## src/rtl/countdown_pkg.sv

```systemverilog
// Shared types for the cascaded countdown timer.
package countdown_pkg;

  // Control FSM states of the countdown timer.
  typedef enum logic [1:0] {
    IDLE   = 2'd0,
    RUN    = 2'd1,
    PAUSED = 2'd2,
    DONE   = 2'd3
  } state_t;

endpackage

```

## src/rtl/down_digit.sv

```systemverilog
// One decrementing digit: loads a clamped preset, counts down when enabled,
// and wraps 0 -> MAX with a combinational borrow on the wrapping cycle.
module down_digit
  import countdown_pkg::*;
#(
  parameter int N   = 4,
  parameter int MAX = 5
) (
  input  logic         clk,
  input  logic         rst,
  input  logic         ld,
  input  logic [N-1:0] ld_val,
  input  logic         en,
  output logic [N-1:0] count,
  output logic         borrow
);

  localparam logic [N-1:0] MAX_V = N'(MAX);

  // Digit register: load has priority over decrement.
  always_ff @(posedge clk or posedge rst) begin
    if (rst) begin
      count <= '0;
    end else if (ld) begin
      count <= (ld_val > MAX_V) ? MAX_V : ld_val;
    end else if (en) begin
      count <= (count == '0) ? MAX_V : (count - N'(1));
    end
  end

  // Borrow fires in the same cycle the digit wraps, so the next digit
  // decrements on the same edge.
  always_comb begin
    borrow = en && (count == '0);
  end

endmodule

```

## src/rtl/countdown_chain.sv

```systemverilog
// Two-digit cascaded down-counter timer with load/start/pause/expiry control.
// Low digit borrows from the high digit; outputs are all registered.
module countdown_chain
  import countdown_pkg::*;
#(
  parameter int N    = 4,
  parameter int MAX0 = 5,
  parameter int MAX1 = 5
) (
  input  logic         clk,
  input  logic         rst,
  input  logic         tick,
  input  logic         load,
  input  logic [N-1:0] load0,
  input  logic [N-1:0] load1,
  input  logic         start,
  input  logic         pause,
  output logic [N-1:0] count0,
  output logic [N-1:0] count1,
  output logic         borrow0,
  output logic         done,
  output logic         expired,
  output logic         busy
);

  state_t state_reg;
  state_t state_next;
  logic   done_next;
  logic   run_tick;
  logic   borrow_lo;
  logic   borrow_hi;
  logic   zero;
  logic   last;

  // Count sits at 0:0, or one tick away from it.
  always_comb begin
    zero = (count0 == '0) && (count1 == '0);
    last = (count0 == N'(1)) && (count1 == '0);
  end

  down_digit #(.N(N), .MAX(MAX0)) u_digit0 (
    .clk    (clk),
    .rst    (rst),
    .ld     (load),
    .ld_val (load0),
    .en     (run_tick),
    .count  (count0),
    .borrow (borrow_lo)
  );

  down_digit #(.N(N), .MAX(MAX1)) u_digit1 (
    .clk    (clk),
    .rst    (rst),
    .ld     (load),
    .ld_val (load1),
    .en     (borrow_lo),
    .count  (count1),
    .borrow (borrow_hi)
  );

  // Next-state and decrement qualification; load > start > pause > tick.
  always_comb begin
    state_next = state_reg;
    done_next  = 1'b0;
    run_tick   = 1'b0;
    if (load) begin
      state_next = IDLE;
    end else begin
      case (state_reg)
        IDLE, PAUSED: begin
          if (start) begin
            if (zero) begin
              state_next = DONE;
              done_next  = 1'b1;
            end else begin
              state_next = RUN;
            end
          end
        end
        RUN: begin
          if (pause) begin
            state_next = PAUSED;
          end else if (tick && !zero) begin
            run_tick = 1'b1;
            if (last) begin
              state_next = DONE;
              done_next  = 1'b1;
            end
          end
          // A high-digit wrap would mean counting below zero; the zero guard
          // prevents it, but park the timer in DONE should it ever happen.
          if (borrow_hi) begin
            state_next = DONE;
          end
        end
        DONE: begin
          state_next = DONE;
        end
        default: begin
          state_next = IDLE;
        end
      endcase
    end
  end

  // State register plus the one-cycle done/borrow pulses aligned with counts.
  always_ff @(posedge clk or posedge rst) begin
    if (rst) begin
      state_reg <= IDLE;
      done      <= 1'b0;
      borrow0   <= 1'b0;
    end else begin
      state_reg <= state_next;
      done      <= done_next;
      borrow0   <= borrow_lo;
    end
  end

  // Status levels decoded straight from the state register.
  always_comb begin
    busy    = (state_reg == RUN);
    expired = (state_reg == DONE);
  end

endmodule
```

## config.mk

```make
export PLATFORM = asap7
export DESIGN_NAME = countdown_chain
export DESIGN_NICKNAME = d
export VERILOG_FILES = /design/src/rtl/countdown_pkg.sv /design/src/rtl/down_digit.sv /design/src/rtl/countdown_chain.sv
export SDC_FILE = /design/constraint.sdc
export NUM_CORES = 1
export LEC_CHECK = 0
export BUFFER_PORTS_ARGS = -buffer_cell BUFx2_ASAP7_75t_R
export CAP_MARGIN = 20
export CORE_ASPECT_RATIO = 0.7
export CORE_UTILIZATION = 53
export CORNER = TC
export CTS_BUF_LIST = BUFx4_ASAP7_75t_R BUFx8_ASAP7_75t_R BUFx16f_ASAP7_75t_R
export CTS_CLUSTER_SIZE = 20
export DETAILED_ROUTE_END_ITERATION = 8
export PLACE_DENSITY = 0.8
export SYNTH_ARGS = -nofsm -noshare
export SYNTH_HDL_FRONTEND = slang
export SYNTH_SLANG_ARGS = --single-unit
```

## constraint.sdc

```tcl
# times in ps, capacitances in fF
create_clock -name clk -period 260 [get_ports clk]
set_input_delay 0 -clock clk [delete_from_list [all_inputs] [get_ports clk]]
set_output_delay 0 -clock clk [all_outputs]
set_load 5 [all_outputs]
```

# ---- Word-level counts from Yosys, hierarchy flattened
# Cells that the tools add are included.
dict set report op_classes {
  n_reduce_logical 13
  eq_ne 7
  muxes 27
  addsub 2
  n_lt_le_gt_ge 2
}
# op n
set ops {}
lappend ops {{2-to-1 mux 4 bit} 8}
lappend ops {{2-to-1 mux 2 bit} 7}
lappend ops {{2-to-1 mux 1 bit} 10}
lappend ops {{inequality test 5 x 3 -> 1 bit (second input constant)} 2}
lappend ops {{greater-than comparator 4 x 3 -> 1 bit (second input constant)} 2}
lappend ops {{zero test 4 bit} 2}
lappend ops {{subtractor 4 x 1 -> 4 bit (second input constant)} 2}
lappend ops {{one-hot mux 2 bit (3 select lines)} 1}
lappend ops {{logical AND 1 bit} 5}
lappend ops {{equality test 2 bit (second input constant)} 2}
lappend ops {{equality test 4 x 1 -> 1 bit (second input constant)} 1}
lappend ops {{nonzero test 2 bit} 2}
lappend ops {{inequality test 3 bit (second input constant)} 1}
lappend ops {{AND reduction 3 bit} 1}
lappend ops {{equality test 2 x 1 -> 1 bit (second input constant)} 1}
lappend ops {{zero test 2 bit} 1}
lappend ops {{one-hot mux 1 bit (2 select lines)} 1}
lappend ops {{OR reduction 2 bit} 1}
lappend ops {{zero test 1 bit} 1}
dict set report word_totals {
  reg_bits 12
  out_inout_bits 12
  in_bits 14
  wordCells 56
}

# ---- Longest topological paths before layout
# Gate-level depths: netlist of the first run.
dict set report depth {
  word_depth 13
  depth_mapped 5
  mapped_depth_nobuf 4
}

# ---- By module
# Synthesis of the first run repeated with hierarchy kept, for this count alone.
dict set report hier_totals {
  cells_unflattened 86
  hier_area_um2 11.635
}
# module area_each_um2 cells_per_inst seq_area_each_um2 n_inst
set by_module_without_submodules {}
lappend by_module_without_submodules {down_digit 3.805 27 1.516 2}
lappend by_module_without_submodules {countdown_chain 4.024 32 1.516 1}

# ---- Worst setup path after synthesis of the first run
# No wires, ideal clock.
dict set report synth_timing {
  kind {reg-to-reg}
  startpoint {register u_digit1.count[0]}
  endpoint {register state_reg[1]}
  setup_slack_ps 27.3
  setup_time_ps 20.4
  synth_period_minus_slack_ps 232.7
  path_stages_with_launch 5
  t_required_ps 239.6
  t_arrival_ps 212.3
  path_buffers 0
  cell_sequence {DFFASRHQNx1 -> AND4x1 -> AND5x1 -> OR5x1 -> AND3x1}
}
dict set report synth_via {
  elab_chain_len 13
  elab_cells_between_ends 19
  classes_between {eq/ne (2); mux (9); reduce/logical (8)}
}
# element line_no
set synth_rtl {}
lappend synth_rtl {{from (decl)} down_digit.sv:14} ;# output logic [N-1:0] count,
lappend synth_rtl {{from (signal assigned)} down_digit.sv:25} ;# count <= (ld_val > MAX_V) ? MAX_V : ld_val;
lappend synth_rtl {{from (signal assigned)} down_digit.sv:27} ;# count <= (count == '0) ? MAX_V : (count - N'(1));
lappend synth_rtl {{zero test 4 bit *} {down_digit.sv:34, countdown_chain.sv:37, countdown_chain.sv:38}}
lappend synth_rtl {{logical AND 1 bit} countdown_chain.sv:37} ;# zero = (count0 == '0) && (count1 == '0);
lappend synth_rtl {{zero test 1 bit} countdown_chain.sv:83} ;# end else if (tick && !zero) begin
lappend synth_rtl {{logical AND 1 bit} countdown_chain.sv:83}
lappend synth_rtl {{2-to-1 mux 1 bit} countdown_chain.sv:83}
lappend synth_rtl {{2-to-1 mux 1 bit} countdown_chain.sv:81} ;# if (pause) begin
lappend synth_rtl {{2-to-1 mux 1 bit} countdown_chain.sv:69} ;# case (state_reg)
lappend synth_rtl {{2-to-1 mux 1 bit} countdown_chain.sv:66} ;# if (load) begin
lappend synth_rtl {{logical AND 1 bit (2 in series)} down_digit.sv:34} ;# borrow = en && (count == '0);
lappend synth_rtl {{2-to-1 mux 2 bit} countdown_chain.sv:92} ;# if (borrow_hi) begin
lappend synth_rtl {{one-hot mux 2 bit (3 select lines)} countdown_chain.sv:69}
lappend synth_rtl {{2-to-1 mux 2 bit} countdown_chain.sv:66}
lappend synth_rtl {{to (signal assigned)} countdown_chain.sv:113} ;# state_reg <= state_next;
lappend synth_rtl {{to (decl)} countdown_chain.sv:26} ;# state_t state_reg;
# Mark *: on every way between the ends. The rest lies on a longest branch, timed or not. The select of a mux whose other input is x is not followed.
# A chain may end at the register's enable or synchronous reset.

# ---- Final worst setup path of the first run
dict set report layout_timing {
  startpoint {register state_reg[0]}
  endpoint {register u_digit0.count[2]}
}
dict set report layout_via {
  elab_chain_len 4
}
# element line_no
set layout_rtl {}
lappend layout_rtl {{equality test 2 x 1 -> 1 bit} countdown_chain.sv:69}
lappend layout_rtl {{2-to-1 mux 1 bit} countdown_chain.sv:69}
lappend layout_rtl {{2-to-1 mux 1 bit} countdown_chain.sv:66}
lappend layout_rtl {{nonzero test 2 bit (no line)} --}
lappend layout_rtl {{to (signal assigned)} down_digit.sv:25}
lappend layout_rtl {{to (signal assigned)} down_digit.sv:27}
lappend layout_rtl {{to (decl)} down_digit.sv:14}
# No other way between the ends.

==> results of run 1 <==
[critical path, stage by stage (launching register included)]
cell and delay (ps):
DFFASRHQNx1_ASAP7_75t_R 86, INVx1_ASAP7_75t_R 31, AND5x1_ASAP7_75t_R 47, AND2x2_ASAP7_75t_R 29
AO221x1_ASAP7_75t_R 29
[cell usage in the layout, fill, tap and decap left out]
cell and count:
BUFx2_ASAP7_75t_R 41, INVx1_ASAP7_75t_R 18, DFFASRHQNx1_ASAP7_75t_R 12, TIEHIx1_ASAP7_75t_R 12, NAND2x1_ASAP7_75t_R 8, AND2x2_ASAP7_75t_R 6, OR5x1_ASAP7_75t_R 6, BUFx3_ASAP7_75t_R 6
NOR2x1_ASAP7_75t_R 5, OA211x2_ASAP7_75t_R 5, AND3x1_ASAP7_75t_R 5, AO21x1_ASAP7_75t_R 5, OR3x1_ASAP7_75t_R 4, AND4x1_ASAP7_75t_R 3, AOI211x1_ASAP7_75t_R 3, AO221x1_ASAP7_75t_R 3
BUFx4_ASAP7_75t_R 3, AND5x1_ASAP7_75t_R 2, OA21x2_ASAP7_75t_R 2, AND2x4_ASAP7_75t_R 1, NAND3x1_ASAP7_75t_R 1, OA22x2_ASAP7_75t_R 1, OAI22x1_ASAP7_75t_R 1, NOR3x1_ASAP7_75t_R 1
OR2x2_ASAP7_75t_R 1, AOI21x1_ASAP7_75t_R 1, AND4x2_ASAP7_75t_R 1, BUFx8_ASAP7_75t_R 1
[stage by stage]
stage	hold WS, ps	worst slack (ps)	power (W)	std cells
final	0.920	19.7	0.000166	186
after global routing	1.63	10.9	0.000172	186
after CTS	0.721	19.9	0.000166	186
after detailed placement	23.5	21.8	0.000110	166
after global placement	23.3	25.3	0.000109	166
after floorplan	3.60	27.3	0.0000932	111
[metal layers]
layer	vias up	routed length [um]	part of all wire
M1	460	-	-
M2	590	100	0.34
M3	111	131	0.45
M4	11	51	0.18
M5	0	8	0.027
M6	0	0	0
M7	-	0	0
[area by class of cell]
class	instances	area [um^2]
Tap cell	28	0.816
Multi-Input combinational cell	65	6.95
Inverter	18	0.787
Tie cell	12	0.525
Clock buffer	4	0.481
Timing Repair Buffer	47	3.51
Fill cell	126	4.21
Sequential cell	12	4.55
[worst max-delay path by stage]
stage                                             start                            end  slack (ps)  cells after the start
after floorplan           u_digit1.count[0]$_DFFE_PP0P_       state_reg[1]$_DFFE_PP0P_          27                      4
after global placement         state_reg[0]$_DFFE_PP0P_  u_digit0.count[1]$_DFFE_PP0P_          25                      4
after detailed placement       state_reg[0]$_DFFE_PP0P_  u_digit0.count[1]$_DFFE_PP0P_          22                      4
after CTS                      state_reg[0]$_DFFE_PP0P_  u_digit0.count[2]$_DFFE_PP0P_          20                      4
after global routing           state_reg[0]$_DFFE_PP0P_  u_digit0.count[2]$_DFFE_PP0P_          11                      4
final                          state_reg[0]$_DFFE_PP0P_  u_digit0.count[2]$_DFFE_PP0P_          20                      4
[power by group through the flow]
stage | Clock (W) | Sequential (W) | Combinational (W)
floorplan | 0 | 0.0000511 | 0.0000421
global placement | 0 | 0.0000500 | 0.0000589
detailed placement | 0 | 0.0000501 | 0.0000595
CTS | 0.0000530 | 0.0000492 | 0.0000641
global route | 0.0000552 | 0.0000495 | 0.0000671
finish | 0.0000527 | 0.0000492 | 0.0000645
[cell families after synthesis]
group                  synth area share
and+or+nand+nor                   0.343
buffers and inverters            0.0917
AOI/OAI and AO/OA                 0.204
DFF                               0.358
other                           0.00344
==> results.rst, run 1 <==
.. list-table::
   :header-rows: 1

   * - Metric
     - Value
   * - Worst Reg2Reg Path Length in Cells
     - 4
   * - Max Freq
     - 4.16 GHz
   * - Run status
     - complete, no violations
   * - Hold Crit Depth
     - 4
   * - Setup skew after layout
     - 1.67 ps
   * - Min Tclk post-route
     - 240 ps
   * - Placer's final routability congestion estimate
     - 0.481
   * - Remaining number of nets flagged by the antenna check after routing
     - 0
   * - Total gr overflow
     - 0
   * - Post-synth design cell area
     - 12.7 um^2
   * - Share of the clock period used by the worst path
     - 0.924
   * - Critical path required time
     - 292 ps
   * - CTS tree
     - built
   * - Static Leakage
     - 12.4 nW
   * - Vias after detailed routing
     - 1172
   * - Unrepaired setup endpoints after global routing
     - false
   * - Internal Pwr Total
     - 0.000107 W
   * - M3 Resource Use GR
     - 0.150
   * - Most congested layer reported by global routing
     - M2
   * - Area Overhead vs Synth
     - 38.6%
   * - Layout cell share with drive strength beyond 1
     - 0.430
   * - Library cell with the highest instance count after synthesis
     - INVx1_ASAP7_75t_R
   * - Class of the most critical setup path
     - flop to flop
   * - Post-CTS Setup Bufs
     - 0
   * - Clock transition at the registers of the reported paths
     - 17 ps
   * - Path category of the worst min-delay check
     - input pin to flop
   * - M4 demand-to-capacity share in global routing
     - 0.0320
   * - Fraction of the yosys area taken by sequential cells
     - 0.358
   * - DIE HEIGHT
     - 6.10 um
   * - Post-detailed-route wirelength per cell
     - 1.56 um
   * - Proportion of total power due to net switching
     - 0.357
   * - Horizontal die dimension
     - 7.85 um
   * - Final hold violation count
     - 0
   * - Syn avg cell area
     - 0.127 um^2
   * - Wire length of the first global-routing pass
     - 488 um
   * - Post-synthesis instance total
     - 100
   * - Root Buffer
     - BUFx4_ASAP7_75t_R
   * - Starting Density
     - 0.582
   * - Antenna cell count
     - 0
   * - Tightest slew margin relative to the limit
     - 0.679
   * - Worst hold path startpoint
     - load0[2]
   * - Endpoint of the worst hold path
     - u_digit0.count[2]$_DFFE_PP0P_
   * - Reg-to-reg setup timing slack
     - 20 ps
   * - Number of global-route vias before repair
     - 1072
   * - Yosys top cell area share
     - 0.358
   * - Post-cts gate resize count
     - 0
   * - Post-layout instance area
     - 17.6 um^2
   * - Sinks on the clock net
     - 12
   * - Final layout net count
     - 173
   * - Inserted Clock Buffers
     - 3
   * - Area of the die
     - 47.9 um^2
   * - Proportion of power drawn by combinational gates
     - 0.388
   * - Gr usage total
     - 0.0820
   * - Placed cell area
     - 16.0 um^2
   * - Port Buffers
     - 25
   * - Slew of the pin with the lowest slew margin
     - 103 ps
   * - FF-to-FF End
     - u_digit0.count[2]$_DFFE_PP0P_
   * - Total count of max-transition violations in the final report
     - 0
   * - Setup Viol. Count Final
     - 0
   * - Residual DRC
     - 0
   * - Number of maximum-capacitance constraint violations
     - 0
   * - Reg-to-Reg Start
     - state_reg[0]$_DFFE_PP0P_
   * - Ports placed on the boundary
     - 26
   * - Setup TNS
     - 0 ps
   * - Number of vias per cell after detailed routing
     - 6.30
   * - Synthesis Warnings
     - 1
   * - Final core utilization
     - 0.807
   * - Leading post-synthesis cells by cell area
     - DFFASRHQNx1_ASAP7_75t_R 36%, INVx1_ASAP7_75t_R 6.2%, NAND2x1_ASAP7_75t_R 5.5%, OR5x1_ASAP7_75t_R 5.5%, OA211x2_ASAP7_75t_R 4.6%
   * - Final wirelength
     - 291 um
   * - Leading area contributor after synthesis
     - DFFASRHQNx1_ASAP7_75t_R
   * - Clock network fraction of total power
     - 0.317
   * - Worst skew pair latency
     - 49 ps
   * - Buffer depth of the longest clock path
     - 2
   * - Largest fanout of any net on the critical path
     - 8
   * - Placed wire-length estimate
     - 217 um
   * - Startpoint Class
     - flop
   * - Ys flop type
     - DFFASRHQNx1_ASAP7_75t_R
   * - Netlist cell types
     - 27
   * - Std cell rows
     - 14
   * - M2 Resource Use GR
     - 0.194
   * - Number of optimization iterations in the first detailed-route pass
     - 5
   * - Worst voltage drop across the vdd grid
     - 0.00407 V
   * - Initial detailed-routing violation count
     - 48
   * - Crit end category
     - flop
   * - Synth Register Bits
     - 12
   * - Total power per unit cell area
     - 9440 nW/um^2
   * - Core Box Area
     - 21.8 um^2
   * - Clock H-tree levels
     - 1
   * - Psw
     - 0.0000594 W
   * - Largest net degree at the start of global routing
     - 13
   * - Async set or reset register ratio after synthesis
     - 1.00
   * - Most frequent cells after synthesis
     - 18 x INVx1_ASAP7_75t_R, 12 x DFFASRHQNx1_ASAP7_75t_R, 8 x NAND2x1_ASAP7_75t_R
   * - Arrival time worst endpoint
     - 272 ps
   * - Flop pwr share
     - 0.296
   * - Post-CTS Hold Fix Bufs
     - 16
(Power assumes the default switching activity.)
==> inputs of run 2 (changes only) <==
==> constraint.sdc (replaced) <==
# times in ps, capacitances in fF
create_clock -name clk -period 262 [get_ports clk]
set_input_delay 0 -clock clk [delete_from_list [all_inputs] [get_ports clk]]
set_output_delay 0 -clock clk [all_outputs]
set_load 5 [all_outputs]
==> run 2 against run 1 <==
Total power shrank 9.3%. Critical path type unchanged. Fmax shrank 4.1%. Utilization shrank 1.1 points. Clock skew is essentially flat. Sequential power shrank 1%. Sequential share of layout area grew 0.35 points. Die area is the same. Worst setup slack lost 8.3 ps. Global-route usage is essentially flat. Count of clock-buffer cells in the layout shrank 1. Critical path depth grew 1. Wire length grew 1.4%.
==> results.rst, run 2 (synthesis results as in run 1) <==
.. list-table::
   :header-rows: 1

   * - Metric
     - Value
   * - Worst path max stage delay
     - 79 ps (was 86 ps)
   * - CTS tree
     - built (unchanged)
   * - Post-layout instance area
     - 17.4 um^2 (was 17.6 um^2)
   * - Final hold violation count
     - 0 (unchanged)
   * - Final setup margin
     - 11.4 ps (was 19.7 ps)
   * - Gr usage total
     - 0.0818 (was 0.0820)
   * - Horizontal die dimension
     - 7.85 um (unchanged)
   * - Vias after detailed routing
     - 1150 (was 1172)
   * - Number of global-route vias before repair
     - 1051 (was 1072)
   * - Reg-to-reg setup timing slack
     - 11 ps (was 20 ps)
   * - Total gr overflow
     - 0 (unchanged)
   * - Wire length of the first global-routing pass
     - 487 um (was 488 um)
   * - Largest fanout of any net on the critical path
     - 6 (was 8)
   * - Worst voltage drop across the vdd grid
     - 0.00477 V (was 0.00407 V)
   * - Post-detailed-route wirelength per cell
     - 1.60 um (was 1.56 um)
   * - Path category of the worst min-delay check
     - input pin to flop (unchanged)
   * - Number of cells in the finished layout apart from fillers
     - 184 (was 186)
   * - Remaining number of nets flagged by the antenna check after routing
     - 0 (unchanged)
   * - Sinks on the clock net
     - 12 (unchanged)
   * - Tightest slew margin relative to the limit
     - 0.669 (was 0.679)
   * - Static Leakage
     - 12.2 nW (was 12.4 nW)
   * - Placer's final routability congestion estimate
     - 0.481 (about the same)
   * - Ports placed on the boundary
     - 26 (unchanged)
   * - Startpoint Class
     - flop (unchanged)
   * - Min Tclk post-route
     - 251 ps (was 240 ps)
   * - Most frequent standard cell in the layout excluding fill and tap cells
     - BUFx2_ASAP7_75t_R (unchanged)
   * - Series of cell instances along the critical path
     - AND2x2 -> AND5x1 -> AND2x2 -> AO221x1 -> BUFx2 (was INVx1 -> AND5x1 -> AND2x2 -> AO221x1)
   * - Setup skew after layout
     - 1.66 ps (was 1.67 ps)
   * - Clock transition at the registers of the reported paths
     - 16 ps (was 17 ps)
   * - Residual DRC
     - 0 (unchanged)
   * - Setup Viol. Count Final
     - 0 (unchanged)
   * - Area of the die
     - 47.9 um^2 (unchanged)
   * - Final layout net count
     - 172 (was 173)
   * - Most numerous cell on the critical path
     - AND2x2_ASAP7_75t_R
   * - Total power per unit cell area
     - 8670 nW/um^2 (was 9440 nW/um^2)
   * - Clock H-tree levels
     - 1 (unchanged)
   * - Post-Place Cells
     - 166 (unchanged)
   * - Pre-CTS setup slack
     - 23.2 ps (was 21.8 ps)
   * - Share of the clock period used by the worst path
     - 0.957 (was 0.924)
   * - Post-cts gate resize count
     - 0 (unchanged)
   * - Unrepaired setup endpoints after global routing
     - false (unchanged)
   * - Crit end category
     - flop (unchanged)
   * - Run status
     - complete, no violations (unchanged)
   * - Number of optimization iterations in the first detailed-route pass
     - 3 (was 5)
   * - Std cell rows
     - 14 (unchanged)
   * - Leading cell types in the layout, fill and taps excluded
     - 39 x BUFx2_ASAP7_75t_R, 18 x INVx1_ASAP7_75t_R, 12 x DFFASRHQNx1_ASAP7_75t_R, 12 x TIEHIx1_ASAP7_75t_R, 8 x NAND2x1_ASAP7_75t_R (was 41 x BUFx2_ASAP7_75t_R, 18 x INVx1_ASAP7_75t_R, 12 x DFFASRHQNx1_ASAP7_75t_R, 12 x TIEHIx1_ASAP7_75t_R, 8 x NAND2x1_ASAP7_75t_R)
   * - Setup TNS
     - 0 ps (unchanged)
   * - Layout cell share with drive strength beyond 1
     - 0.423 (was 0.430)
   * - Critical path required time
     - 295 ps (was 292 ps)
   * - Largest net degree at the start of global routing
     - 13 (unchanged)
   * - Final hold slack
     - 0.0574 ps (was 0.920 ps)
   * - CP max-delay cell
     - DFFASRHQNx1_ASAP7_75t_R (unchanged)
   * - Starting Density
     - 0.582 (unchanged)
   * - Buffer depth of the longest clock path
     - 2 (unchanged)
   * - Initial detailed-routing violation count
     - 51 (was 48)
   * - Core Box Area
     - 21.8 um^2 (unchanged)
   * - Number of maximum-capacitance constraint violations
     - 0 (unchanged)
   * - Number of vias per cell after detailed routing
     - 6.25 (was 6.30)
   * - Worst skew pair latency
     - 48 ps (was 49 ps)
   * - Placed cell area
     - 16.0 um^2 (unchanged)
   * - Max Freq
     - 3.99 GHz (was 4.16 GHz)
   * - Total count of max-transition violations in the final report
     - 0 (unchanged)
   * - Final wirelength
     - 295 um (was 291 um)
   * - Area Overhead vs Synth
     - 36.8% (was 38.6%)
   * - Slew of the pin with the lowest slew margin
     - 106 ps (was 103 ps)
   * - Class of the most critical setup path
     - flop to flop (unchanged)
   * - Placed wire-length estimate
     - 225 um (was 217 um)
   * - Inserted Clock Buffers
     - 3 (unchanged)
   * - Root Buffer
     - BUFx4_ASAP7_75t_R (unchanged)
   * - DIE HEIGHT
     - 6.10 um (unchanged)
   * - Port Buffers
     - 25 (unchanged)
   * - Arrival time worst endpoint
     - 284 ps (was 272 ps)
   * - Antenna cell count
     - 0 (unchanged)
==> run 2: cell count changes in the layout (fill, tap and decap cells not counted) <==
| cell | before | now |
|---|---|---|
| BUFx2_ASAP7_75t_R | 41 | 39 |
| BUFx8_ASAP7_75t_R | 1 | 0 |
| BUFx3_ASAP7_75t_R | 6 | 7 |
==> run 2: repair_timing <==
action,CTS,global route
endpoints found under the setup margin,0,1
setup buffers,0,1
endpoints found under the hold margin,17,0
hold buffers,14,0
==> run 2: power by group <==
part           internal [W]  leakage, nW  switching (W)
clock             0.0000206        0.358      0.0000169
sequential        0.0000437         1.95     0.00000500
combinational     0.0000293         9.89      0.0000352
==> run 2: per-layer routing <==
metal  GRT usage  wire (um)  vias to the layer above
M4        0.0276         41                       12
M7             0          0                        -
M6             0          0                        0
M5        0.0297          8                        0
M3         0.157        138                       74
M2         0.187        107                      607
M1             -          -                      457
==> run 2: worst paths after layout <==
check	startpoint	end	depth (start not counted)
max	u_digit0.count[1]$_DFFE_PP0P_	u_digit0.count[1]$_DFFE_PP0P_	5
min	tick	borrow0$_DFF_PP0_	3
max reg2reg	u_digit0.count[1]$_DFFE_PP0P_	u_digit0.count[1]$_DFFE_PP0P_	5
min reg2reg	u_digit0.count[3]$_DFFE_PP0P_	u_digit0.count[3]$_DFFE_PP0P_	1
max in group asynchronous	rst	done$_DFF_PP0_	4
min in group asynchronous	rst	u_digit1.count[3]$_DFFE_PP0P_	4
==> run 2: metrics by stage <==
stage           util  total power (W)
2_1_floorplan      -        0.0000925
3_3_place_gp   0.732         0.000108
3_5_place_dp   0.732         0.000109
4_1_cts        0.792         0.000150
5_1_grt        0.796         0.000156
6_report       0.796         0.000151
==> run 2: layout make-up <==
type | count | area [um^2]
repair buffers | 46 | 3.46
well taps | 28 | 0.816
flip-flops and latches | 12 | 4.55
tie cells | 12 | 0.525
inverters | 18 | 0.787
fillers | 116 | 4.45
clock buffers | 3 | 0.306
multi-input cells | 65 | 6.95
==> run 2: worst max-delay path: cells and delay by family (launching register included) <==
family	cells	cell delay, ps
AO/OA/AOI/OAI	1	29
buffers and inverters	1	18
flip-flops	1	79
AND/OR/NAND/NOR	3	108
